$ cat src/rtl/wb_write_port.sv
// Writeback-port arbiter: pipeline result wins, long-latency results drain in order through a small FIFO.
// Optional feature macro: WB_PEND_MASK_EN (builds the per-register pending mask for the hazard unit).
module wb_write_port #(
    parameter int DEPTH = 2,
    parameter int XLEN  = 32
) (
    input  logic            clk,
    input  logic            rst,
    input  logic            pipe_valid,
    input  logic [4:0]      pipe_rd,
    input  logic [XLEN-1:0] pipe_data,
    input  logic            lu_valid,
    input  logic [4:0]      lu_rd,
    input  logic [XLEN-1:0] lu_data,
    output logic            lu_ready,
    output logic            wb_we,
    output logic [4:0]      wb_rd,
    output logic [XLEN-1:0] wb_data,
    output logic [31:0]     pend_mask
);
    localparam int AW = $clog2(DEPTH);
    localparam int CW = AW + 1;

    typedef struct packed {
        logic            vld;
        logic [4:0]      rd;
        logic [XLEN-1:0] data;
    } ent_t;

    ent_t [DEPTH-1:0] fifo, fifo_n;
    logic [AW-1:0]    head, tail;
    logic [CW-1:0]    count;

    logic full, empty, lu_hs, pipe_sel, pop, bypass, push;
    ent_t head_e;

    always_comb begin
        full     = (count == CW'(DEPTH));
        empty    = (count == '0);
        lu_ready = !full;
        lu_hs    = lu_valid && lu_ready;
        pipe_sel = pipe_valid && (pipe_rd != 5'd0);
        pop      = !pipe_sel && !empty;
        bypass   = !pipe_sel && empty && lu_hs && (lu_rd != 5'd0);
        push     = lu_hs && (lu_rd != 5'd0) && !bypass;
        head_e   = fifo[head];
    end

    // Kill is applied after the push so a same-cycle LU result to the same rd dies too.
    always_comb begin
        fifo_n = fifo;
        if (pop)
            fifo_n[head].vld = 1'b0;
        if (push)
            fifo_n[tail] = '{vld: 1'b1, rd: lu_rd, data: lu_data};
        if (pipe_sel) begin
            for (int i = 0; i < DEPTH; i++)
                if (fifo_n[i].rd == pipe_rd)
                    fifo_n[i].vld = 1'b0;
        end
    end

    always_ff @(posedge clk or posedge rst) begin
        if (rst) begin
            fifo    <= '0;
            head    <= '0;
            tail    <= '0;
            count   <= '0;
            wb_we   <= 1'b0;
            wb_rd   <= '0;
            wb_data <= '0;
        end else begin
            fifo  <= fifo_n;
            head  <= head + AW'(pop);
            tail  <= tail + AW'(push);
            count <= count + CW'(push) - CW'(pop);
            wb_we <= pipe_sel || bypass || (pop && head_e.vld);
            if (pipe_sel) begin
                wb_rd   <= pipe_rd;
                wb_data <= pipe_data;
            end else if (pop) begin
                wb_rd   <= head_e.rd;
                wb_data <= head_e.data;
            end else if (bypass) begin
                wb_rd   <= lu_rd;
                wb_data <= lu_data;
            end
        end
    end

`ifdef WB_PEND_MASK_EN
    always_comb begin
        pend_mask = '0;
        for (int i = 0; i < DEPTH; i++)
            if (fifo[i].vld)
                pend_mask[fifo[i].rd] = 1'b1;
        pend_mask[0] = 1'b0;
    end
`else
    assign pend_mask = 32'h0;
`endif

endmodule

$ cat config.mk
export PLATFORM = ihp-sg13g2
export DESIGN_NAME = wb_write_port
export DESIGN_NICKNAME = d
export VERILOG_FILES = /design/src/rtl/wb_write_port.sv
export SDC_FILE = /design/constraint.sdc
export NUM_CORES = 1
export LEC_CHECK = 0
export ABC_AREA = 1
export BUFFER_PORTS_ARGS = -buffer_cell sg13g2_buf_2
export CORE_UTILIZATION = 30
export DETAILED_ROUTE_END_ITERATION = 7
export GPL_ROUTABILITY_DRIVEN = 0
export SKIP_LAST_GASP = 1
export SLEW_MARGIN = 20
export SYNTH_ARGS = -nofsm -noshare
export SYNTH_HDL_FRONTEND = slang
export SYNTH_SLANG_ARGS = --single-unit
$ cat constraint.sdc
create_clock -name clk -period 6.4 [get_ports clk]
set_clock_uncertainty 0.2 [all_clocks]
set_input_delay 1.28 -clock clk [delete_from_list [all_inputs] [get_ports clk]]
set_output_delay 1.28 -clock clk [all_outputs]
set_load 0.02 [all_outputs]
Word-level counts from Yosys, hierarchy flattened
Cells that the tools add are included.

Register bits: 118. Bits of input ports: 78. Output and inout bits: 71. Logic and storage cells: 64.

Add/sub/neg operators: 4. $lt $le $gt $ge: 4. Equal/unequal tests: 3. Multiplexer cells: 20. Reduce and logical (&&, ||, !) cells: 21.

Operators by type and width (number): bitwise mux 76 bit (2); 2-to-1 mux 38 bit (4); 2-to-1 mux 76 bit (2); 2-to-1 mux 32 bit (3); demux 38 bit (select 1 bit) (2); 2-to-1 mux 5 bit (3); logical AND 1 bit (11); == test 5 bit (2); nonzero test 5 bit (2); zero test 1 bit (4); < comparator 1 x 2 -> 1 bit (second input constant) (2); 2-to-1 mux 1 bit (4); nonzero test 3 bit (1); adder 1 bit (2); adder 2 x 1 -> 2 bit (1); == test 2 bit (second input constant) (1); greater-or-equal comparator 1 bit (second input constant) (2); zero test 2 bit (1); logical OR 1 bit (2); subtractor 2 x 1 -> 2 bit (1).

Logic depth before layout (Yosys ltp)
Gate-level depths: netlist (run 1).

Depth after elaboration: 12. Depth in mapped cells: 14. Depth with buffers taken out: 12.

Worst setup path before layout (run 1)
No wires, ideal clock.

Path kind: input-to-reg. Start: in pipe_rd[0]. End: reg fifo[75] (netlist bit). Library setup time: 0.122 ns. Data arrival time: 2.162 ns. Required time: 6.078 ns. Path slack: 3.916 ns. Stages: 12. Path buffers: 3. Cells stage by stage: inv_2 nand3_1 nand2_2 nand2_2 buf_8 nand3_1 buf_8 buf_8 o21ai_1 xnor2_1 nor2_2 a21oi_2.

RTL lines: start, declared (RTL line 10) `input logic [4:0] pipe_rd,`; end signal, assigned (RTL line 73) `fifo <= fifo_n;`; end, declared (RTL line 30) `ent_t [DEPTH-1:0] fifo, fifo_n;`.

Worst setup path in the final report (run 1)
Start: in lu_rd[3]. End: reg wb_data[18].

Longest elaborated chain between the ends: 3.

Ends and longest elaborated chain: start, declared (RTL line 13) `input logic [4:0] lu_rd,`; nonzero test 5 bit (RTL line 44) `bypass = !pipe_sel && empty && lu_hs && (lu_rd != 5'd0);`; logical AND 1 bit (RTL line 44); nonzero test 3 bit (no line); end signal, assigned (RTL line 80) `wb_data <= pipe_data;`; end signal, assigned (RTL line 83) `wb_data <= head_e.data;`; end signal, assigned (RTL line 86) `wb_data <= lu_data;`; end, declared (RTL line 18) `output logic [XLEN-1:0] wb_data,`.

No other way between the ends. A chain may end at the register's enable or synchronous reset.

==> run_results.csv, run 1 <==
group,metric,value,unit
outcome,outcome,"complete, but fails checks",
outcome,violations,"max-fanout violations",
sta,drv_fanout,1,
synth,synth_cell_types,23,
floorplan,tap_cells,0,
worst_setup_path,crit_path_max_fanout,8,
synth,yosys_warnings,1,
cts,cts_tree,"built",
placed_design,hpwl,18200,µm
worst_setup_path,endpoint_kind,"flop",
cells_and_area,area_growth,24.0,%
cts,cts-hold-fix-buffers,0,
sta,rsz0062_at_grt,"no",
global_route,grt_pass1_vias,5319,
floorplan,coreArea,36200,µm²
synth,synthTopCellsByArea,"dfrbpq_1, mux2_1, nand3_1",
floorplan,die-area,51500,µm²
min_path,holdCritPathClass,"reg2reg",
global_route,grt_antenna_before_repair,0,
worst_setup_path,critPathLaunchType,"input pin",
cells_and_area,layout-drive-gt1-share,0.206,
drt,wirelength,23500,µm
job,maxCapViolCount,0,
drt,wl_metal3,10700,µm
floorplan,fp.dieW,227,µm
worst_setup_path,crit_type,"in2reg",
cts,post-cts-setup-buffers,0,
sta,min_period,2780,ps
cts,clockBufferDepth,3,
cells_and_area,final_cell_mix,"dfrbpq_1, buf_2, nand2_1",
drt,drtIter0Drc,211,
sta,final-setup-viol-count,0,
sta,finalCritPeriodShare,0.435,
pwr,leakage,1490,nW
sta,hold_viol,0,
pwr,ir_drop,2870,µV
drt,drt-metal2-wl,12600,µm
cts,clockRootBuffer,"buf_8",
synth,seq_area_frac_synth,0.523,
worst_setup_path,crit_arrival,2830,ps
floorplan,die-height,227,µm
drt,wl_metal4,204,µm
worst_setup_path,worstPathRequired,6450,ps
synth,ys_ff_latch,118,
cts,ctsResizeCount,0,
drt,final_antenna_net_count,0,
global_route,grt_pass1_wl,35700,µm
pwr,power,0.00341,W
cts,cts.sinks,118,
synth,synth_top_area_frac,0.523,
synth,syn-cell-area,11000,µm²
cts,path_clk_slew,20,ps
global_route,gr-usage-all-layers,0.0608,
floorplan,rows,50,
drt,viasPerCell,5.56,
drt,routedWlPerCell,27.0,µm
drt,drc,0,
sta,clock.fmax,359,MHz
cells_and_area,layout_commonest_cell,"dfrbpq_1",
cells_and_area,final_area,13700,µm²
synth,syn_inst,667,
drt,via_count,4841,
cts,insertion_delay,380,ps
placed_design,dpl_cell_area,12100,µm²
cts,numCtsBuffers,49,
pwr,powerDensity,249,nW/µm²
cells_and_area,utilization,0.378,
global_route,grt.overflow.total,0,
synth,syn_avg_cell_area,16.6,µm²
sta,tns,0,ps
synth,synth_top_area_cell,"dfrbpq_1",
sta,slew_viol_final,0,
sta,worst_pin_slew,352,ps
floorplan,start_util,0.305,
global_route,grt_max_degree,17,
cells_and_area,finish.net_count,940,
drt,first_pass_iters,4,
cells_and_area,antenna_cells,0,
floorplan,ios,149,
sta,relSlewSlack,0.860,
placed_design,port_buffers,116,
sta,holdWs,94.2,ps
cts,htreeDepth,5,
==> worst max-delay path, stage by stage <==
cell     delay (ps)
buf_2            80
nor2_1           50
a21oi_2         150
buf_1           190
inv_1            50
nand3_1          90
buf_1           190
buf_1           220
buf_1           190
buf_1           180
nand3_1         110
o21ai_1          50
==> cells by family after synthesis <==
| family | after synthesis | share of synthesized area |
|---|---|---|
| other | 1 | 0.000657 |
| XOR/XNOR | 7 | 0.00920 |
| multiplexers | 64 | 0.105 |
| flip-flops | 118 | 0.523 |
| AND/OR/NAND/NOR | 258 | 0.197 |
| AO/OA/AOI/OAI | 87 | 0.0724 |
| buffers and inverters | 132 | 0.0926 |
==> power by group <==
part	internal, W	switching [W]
clock network	0.000745	0.000290
logic	0.000353	0.000427
registers	0.00148	0.000116
==> synth_stat cells <==
| cell | n |
|---|---|
| buf_1 | 53 |
| nand3_1 | 89 |
| dfrbpq_1 | 118 |
| xnor2_1 | 7 |
| nor2_1 | 10 |
| nand3b_1 | 1 |
| inv_1 | 55 |
| nand2b_1 | 37 |
| and2_1 | 1 |
| nand2_2 | 4 |
| nor2_2 | 5 |
| nand4_1 | 8 |
| tielo | 1 |
| buf_8 | 8 |
| buf_4 | 2 |
| a21oi_1 | 44 |
| o21ai_1 | 41 |
| nand2_1 | 102 |
| a21oi_2 | 2 |
| inv_2 | 3 |
| nor3_1 | 1 |
| mux2_1 | 64 |
| buf_2 | 11 |
==> final timing paths <==
path | from | end | slack (ps) | depth (start not counted)
worst max-delay path | lu_rd[3] | wb_data[18]$_DFFE_PP0P_ | 3620 | 12
worst min-delay path | wb_data[2]$_DFFE_PP0P_ | wb_data[2]$_DFFE_PP0P_ | 90 | 2
worst max register to register | count[0]$_DFF_PP0_ | wb_data[18]$_DFFE_PP0P_ | 4280 | 13
worst min register to register | wb_data[2]$_DFFE_PP0P_ | wb_data[2]$_DFFE_PP0P_ | 90 | 2
max in group asynchronous | rst | fifo[73]$_DFF_PP0_ | 3820 | 7
min in group asynchronous | rst | fifo[20]$_DFFE_PP0P_ | 1060 | 2
==> cell type report <==
cell class                      instances  area (µm²)
Clock buffer                           49        1500
Clock inverter                         10        54.4
Fill cell                            2320       22500
Inverter                               58         321
Multi-Input combinational cell        416        4230
Sequential cell                       118        5780
Tie cell                               32         232
Timing Repair Buffer                  187        1570
==> registers in the layout, summed over array words and instances, names as in the netlist <==
signal / flops
fifo: 76
wb_we: 1
head: 1
count: 2
tail: 1
wb_data: 32
wb_rd: 5
==> per-stage QoR <==
stage / instances / setup WS (ps)
5_1_grt: 870 / 3470
3_3_place_gp: 811 / 3240
4_1_cts: 870 / 3610
2_1_floorplan: 698 / 2690
6_report: 870 / 3620
3_5_place_dp: 811 / 3220
==> metal layers <==
metal | share of wire | GRT usage
Metal2 | 0.54 | 0.146
Metal4 | 0.0087 | 0
Metal3 | 0.46 | 0.102
Metal5 | 0 | 0
Power figures use the tool's default switching activity.
==> inputs of run 2 (changes only) <==
- clock period: 6.4 -> 2.4 ns (I/O delays scaled with it)
==> run_results.csv, run 2 (synthesis results as in run 1) <==
group,metric,value,unit
outcome,outcome,"complete, but fails checks",
outcome,violations,"max-fanout violations",
worst_setup_path,crit_arrival,1860,ps
sta,tns,0,ps
floorplan,start_util,0.305,
cts,path_clk_slew,20,ps
cts,clockBufferDepth,3,
job,maxCapViolCount,0,
cells_and_area,multiInputGateArea,4230,µm²
cts,cts.sinks,118,
sta,drv_fanout,1,
sta,holdWs,94.6,ps
placed_design,dp_slack,304,ps
cells_and_area,final_area,13800,µm²
global_route,grt_antenna_before_repair,0,
global_route,grt_pass1_wl,36500,µm
pwr,powerDensity,662,nW/µm²
placed_design,dpl_cell_area,12300,µm²
cts,cts_tree,"built",
cells_and_area,finish.net_count,953,
sta,setup_ws,591,ps
sta,clock.fmax,553,MHz
pwr,internal_power,0.00692,W
global_route,grt_max_degree,17,
floorplan,die-height,227,µm
drt,routedWlPerCell,27.1,µm
sta,rsz0062_at_grt,"no",
worst_setup_path,cp_slowest_cell,"nand3_1",
cts,ctsResizeCount,0,
cells_and_area,top_register,"fifo",
cts,numCtsBuffers,49,
drt,wirelength,24000,µm
drt,viasPerCell,5.60,
worst_setup_path,worstPathRequired,2450,ps
floorplan,coreArea,36200,µm²
sta,finalCritPeriodShare,0.754,
sta,hold_viol,0,
worst_setup_path,reg2regPathDepth,11,
floorplan,fp.dieW,227,µm
sta,min_period,1810,ps
cts,htreeDepth,5,
min_path,holdCritPathClass,"reg2reg",
cells_and_area,finalNonFillerCells,883,
floorplan,die-area,51500,µm²
placed_design,port_buffers,116,
sta,final-setup-viol-count,0,
cells_and_area,layout_commonest_cell,"buf_2",
placed_design,dpl.cell_count,824,
worst_setup_path,critPathLaunchType,"flop",
sta,worst_pin_slew,318,ps
drt,drtIter0Drc,195,
cells_and_area,final_cell_mix,"buf_2, dfrbpq_1, nand2_1",
cts,cts-hold-fix-buffers,0,
cells_and_area,reg_top3,"fifo (76), wb_data (32), wb_rd (5)",
worst_setup_path,critical_path.top_delay_family,"simple AND/OR/NAND/NOR gates",
worst_setup_path,crit_path_max_fanout,8,
cts,insertion_delay,360,ps
min_path,worstHoldPathCells,2,
worst_setup_path,max_stage_delay,280,ps
pwr,switching_power,0.00224,W
floorplan,ios,149,
cells_and_area,layout-drive-gt1-share,0.221,
cells_and_area,largest_reg_flops,76,
pwr,clock_power_share,0.301,
pwr,ir_drop,11000,µV
global_route,gr-usage-all-layers,0.0618,
drt,via_count,4943,
worst_setup_path,cp_num_cells,11,
worst_setup_path,endpoint_kind,"flop",
sta,slew_viol_final,0,
pwr,pwr-share-comb,0.233,
cells_and_area,area_growth,25.4,%
cts,post-cts-setup-buffers,0,
floorplan,rows,50,
global_route,grt.overflow.total,0,
placed_design,hpwl,18400,µm
pwr,pwr-share-seq,0.466,
pwr,leakage,1490,nW
pwr,switching_share,0.244,
worst_setup_path,path_buf_inv,2,
cells_and_area,antenna_cells,0,
cts,clockRootBuffer,"buf_8",
floorplan,tap_cells,0,
cells_and_area,final-seq-area,5780,µm²
worst_setup_path,crit_type,"reg2reg",
drt,drc,0,
cells_and_area,fillers,2279,
sta,relSlewSlack,0.873,
drt,first_pass_iters,4,
global_route,grt_pass1_vias,5386,
drt,final_antenna_net_count,0,
worst_setup_path,path_cells,"inv_2 -> nand2_2 -> nand2_2 -> a21oi_2 -> nand3_1 -> buf_1 -> nand2b_1 -> o21ai_1 -> xnor2_1 -> nor2_2 -> a21oi_2",
==> run 2: cell types whose count changed in the layout (fill, tap and decap cells not counted), sizes merged <==
cell / delta
buf: +13
==> run 2: stage by stage <==
stage          utilization  total power, W
2_1_floorplan            -         0.00578
3_3_place_gp         0.340         0.00640
5_1_grt              0.383         0.00962
3_5_place_dp         0.340         0.00644
4_1_cts              0.383         0.00924
6_report             0.383         0.00917
==> run 2: final timing paths <==
check | from | to | slack (ps)
worst max-delay path | count[0]$_DFF_PP0_ | fifo[75]$_DFF_PP0_ | 590
worst min-delay path | wb_data[8]$_DFFE_PP0P_ | wb_data[8]$_DFFE_PP0P_ | 90
worst max register to register | count[0]$_DFF_PP0_ | fifo[75]$_DFF_PP0_ | 590
worst min register to register | wb_data[8]$_DFFE_PP0P_ | wb_data[8]$_DFFE_PP0P_ | 90
max in group asynchronous | rst | count[0]$_DFF_PP0_ | 1270
min in group asynchronous | rst | wb_data[23]$_DFFE_PP0P_ | 180
==> run 2: tightest hold or removal path, delay by kind of cell (launching register included) <==
family / cells / cell delay, ps
buffers and inverters: 1 / 30
DFF: 1 / 170
AOI/OAI and AO/OA: 1 / 50
==> run 2: layout make-up <==
class	instances	share of cell area
clock buffer	49	0.109
clock inverter	10	0.00393
inverter	58	0.0233
multi-input combinational	416	0.306
sequential	118	0.417
tie	32	0.0168
timing repair buffer	200	0.124
==> run 2: power by group through the flow <==
stage               Combinational [W]  Sequential, W  Clock (W)
finish                        0.00214        0.00427    0.00276
global route                  0.00239        0.00434    0.00289
CTS                           0.00217        0.00428    0.00279
detailed placement            0.00216        0.00429          0
global placement              0.00213        0.00428          0
floorplan                     0.00143        0.00435          0
==> run 2: routing by layer <==
| layer | vias up | part of all wire | routed length (µm) | GRT usage |
|---|---|---|---|---|
| Metal1 | 2657 | - | - | - |
| Metal2 | 2255 | 0.53 | 12600 | 0.148 |
| Metal3 | 31 | 0.46 | 11000 | 0.103 |
| Metal4 | 0 | 0.015 | 349 | 0 |
| Metal5 | - | 0 | 0 | 0 |
==> inputs of run 3 (changes only) <==
- clock period: 2.4 -> 1.8 ns (I/O delays scaled with it)
==> run_results.csv, run 3 (synthesis results as in run 1) <==
group,metric,value,unit
worst_setup_path,crit_type,"reg2reg",
sta,final-setup-viol-count,0,
cells_and_area,layout_commonest_cell,"buf_2",
sta,relSlewSlack,0.895,
worst_setup_path,reg2reg_from,"count[0]$_DFF_PP0_",
cells_and_area,reg_top3,"fifo (76), wb_data (32), wb_rd (5)",
pwr,ir_drop,11500,µV
worst_setup_path,critical_path.top_delay_family,"simple AND/OR/NAND/NOR gates",
worst_setup_path,critPathLaunchType,"flop",
global_route,gr-usage-all-layers,0.0646,
cells_and_area,largest_reg_flops,76,
worst_setup_path,path_buf_inv,2,
outcome,outcome,"complete, but fails checks",
floorplan,fp.dieW,227,µm
job,maxCapViolCount,0,
cts,insertion_delay,380,ps
cells_and_area,area_growth,35.6,%
global_route,grt_antenna_before_repair,0,
outcome,violations,"max-fanout violations",
global_route,grt.overflow.total,0,
sta,slew_viol_final,0,
worst_setup_path,reg2reg_slack,140,ps
cts,path_clk_slew,30,ps
drt,via_count,5273,
drt,wirelength,25300,µm
cts,numCtsBuffers,49,
cells_and_area,final_cell_mix,"buf_2, dfrbpq_1, nand2_1",
worst_setup_path,worstSetupStartpoint,"count[0]$_DFF_PP0_",
worst_setup_path,reg2regPathDepth,12,
pwr,pwr-share-comb,0.247,
global_route,grt_pass1_wl,38200,µm
cts,cts_tree,"built",
placed_design,port_buffers,116,
pwr,power,0.0125,W
drt,drtIter0Drc,180,
drt,drc,0,
worst_setup_path,path_cells,"inv_2 -> nand2_2 -> nand2_2 -> a21oi_2 -> nand3_1 -> buf_1 -> nand2_1 -> nand3_1 -> nand2_1 -> nand2_1 -> nor2_1 -> a21oi_2",
pwr,switching_power,0.00309,W
sta,tns,0,ps
global_route,grt_pass1_vias,5608,
worst_setup_path,crit_top_cell,"nand2_1",
sta,clock.fmax,601,MHz
floorplan,die-area,51500,µm²
pwr,switching_share,0.247,
cts,post-cts-setup-buffers,0,
pwr,internal_power,0.00941,W
sta,worst_pin_slew,263,ps
min_path,holdCritPathClass,"in2reg",
floorplan,rows,50,
floorplan,ios,149,
sta,rsz0062_at_grt,"no",
floorplan,tap_cells,0,
cells_and_area,finish.net_count,1026,
cts,htreeDepth,5,
pwr,pwr-share-seq,0.455,
worst_setup_path,crit_end,"fifo[75]$_DFF_PP0_",
worst_setup_path,worstPathRequired,1850,ps
floorplan,coreArea,36200,µm²
sta,min_period,1660,ps
pwr,clock_power_share,0.297,
cells_and_area,top_register,"fifo",
cts,clockBufferDepth,3,
floorplan,start_util,0.305,
worst_setup_path,cp_slowest_cell,"nand3_1",
cts,cts.sinks,118,
global_route,grt_max_degree,17,
worst_setup_path,crit_path_max_fanout,6,
sta,finalCritPeriodShare,0.925,
drt,routedWlPerCell,26.4,µm
sta,drv_fanout,1,
worst_setup_path,max_stage_delay,260,ps
drt,first_pass_iters,4,
drt,viasPerCell,5.52,
drt,final_antenna_net_count,0,
cells_and_area,antenna_cells,0,
pwr,leakage,1440,nW
worst_setup_path,cp_num_cells,12,
pwr,powerDensity,834,nW/µm²
worst_setup_path,crit_arrival,1720,ps
placed_design,hpwl,18600,µm
sta,hold_viol,0,
cells_and_area,layout-drive-gt1-share,0.218,
floorplan,die-height,227,µm
cts,clockRootBuffer,"buf_8",
worst_setup_path,reg2reg_to,"fifo[75]$_DFF_PP0_",
worst_setup_path,endpoint_kind,"flop",
==> run 3: cell types whose count changed in the layout (fill, tap and decap cells not counted) <==
| cell | change |
|---|---|
| inv_2 | -1 |
| buf_1 | +8 |
| inv_4 | +1 |
| buf_2 | +4 |
| buf_8 | +6 |
| dlygate4sd3_1 | +52 |
| buf_4 | +3 |
==> run 3: power by group through the flow <==
stage	clock network [W]	registers (W)	logic (W)
after floorplan	0	0.00580	0.00190
after global routing	0.00392	0.00579	0.00343
after global placement	0	0.00569	0.00300
after CTS	0.00374	0.00569	0.00308
after detailed placement	0	0.00571	0.00301
final	0.00372	0.00569	0.00309
==> run 3: cell type report <==
class	instances	area, µm²
timing repair buffer	273	2850
sequential	118	5780
multi-input combinational	416	4230
fill	2207	21200
clock inverter	10	54.4
tie	32	232
inverter	58	327
clock buffer	49	1500
==> run 3: stage by stage <==
step	worst slack [ps]	util	instance area, µm²	cells	hold slack [ps]
after floorplan	236	-	11300	698	85.0
after global placement	-157	0.347	12600	845	86.8
after detailed placement	-129	0.347	12600	845	89.0
after CTS	113	0.405	14700	936	12.8
after global routing	39.9	0.414	15000	956	0.562
final	136	0.414	15000	956	44.7
==> run 3: how the worst min path moves through the flow <==
stage / endpoint / slack (ps) / from / cells after the start
after global routing: wb_data[4]$_DFFE_PP0P_ / 0.6 / pipe_data[4] / 4
after detailed placement: wb_data[2]$_DFFE_PP0P_ / 90 / wb_data[2]$_DFFE_PP0P_ / 2
final: fifo[72]$_DFF_PP0_ / 40 / lu_rd[2] / 3
after floorplan: wb_we$_DFF_PP0_ / 90 / fifo[37]$_DFF_PP0_ / 2
after global placement: wb_data[15]$_DFFE_PP0P_ / 90 / wb_data[15]$_DFFE_PP0P_ / 2
after CTS: wb_data[15]$_DFFE_PP0P_ / 10 / pipe_data[15] / 4
==> run 3: layer usage <==
metal   vias to the layer above  routed length (µm)  global-route usage
Metal1                     2811                   -                   -
Metal2                     2384               13400               0.156
Metal3                       78               11500               0.107
Metal4                        0                 292           0.0000850
Metal5                        -                   0                   0
==> run 3: tightest hold or removal path: stages <==
cell     delay [ps]
buf_2            80
nand4_1          60
nand2_1          60
==> run 3: timing repair <==
| item | CTS | global route |
|---|---|---|
| setup endpoints to repair | 0 | 0 |
| resized for setup | 0 | 0 |
| hold endpoints to repair | 60 | 20 |
| hold buffers | 32 | 20 |
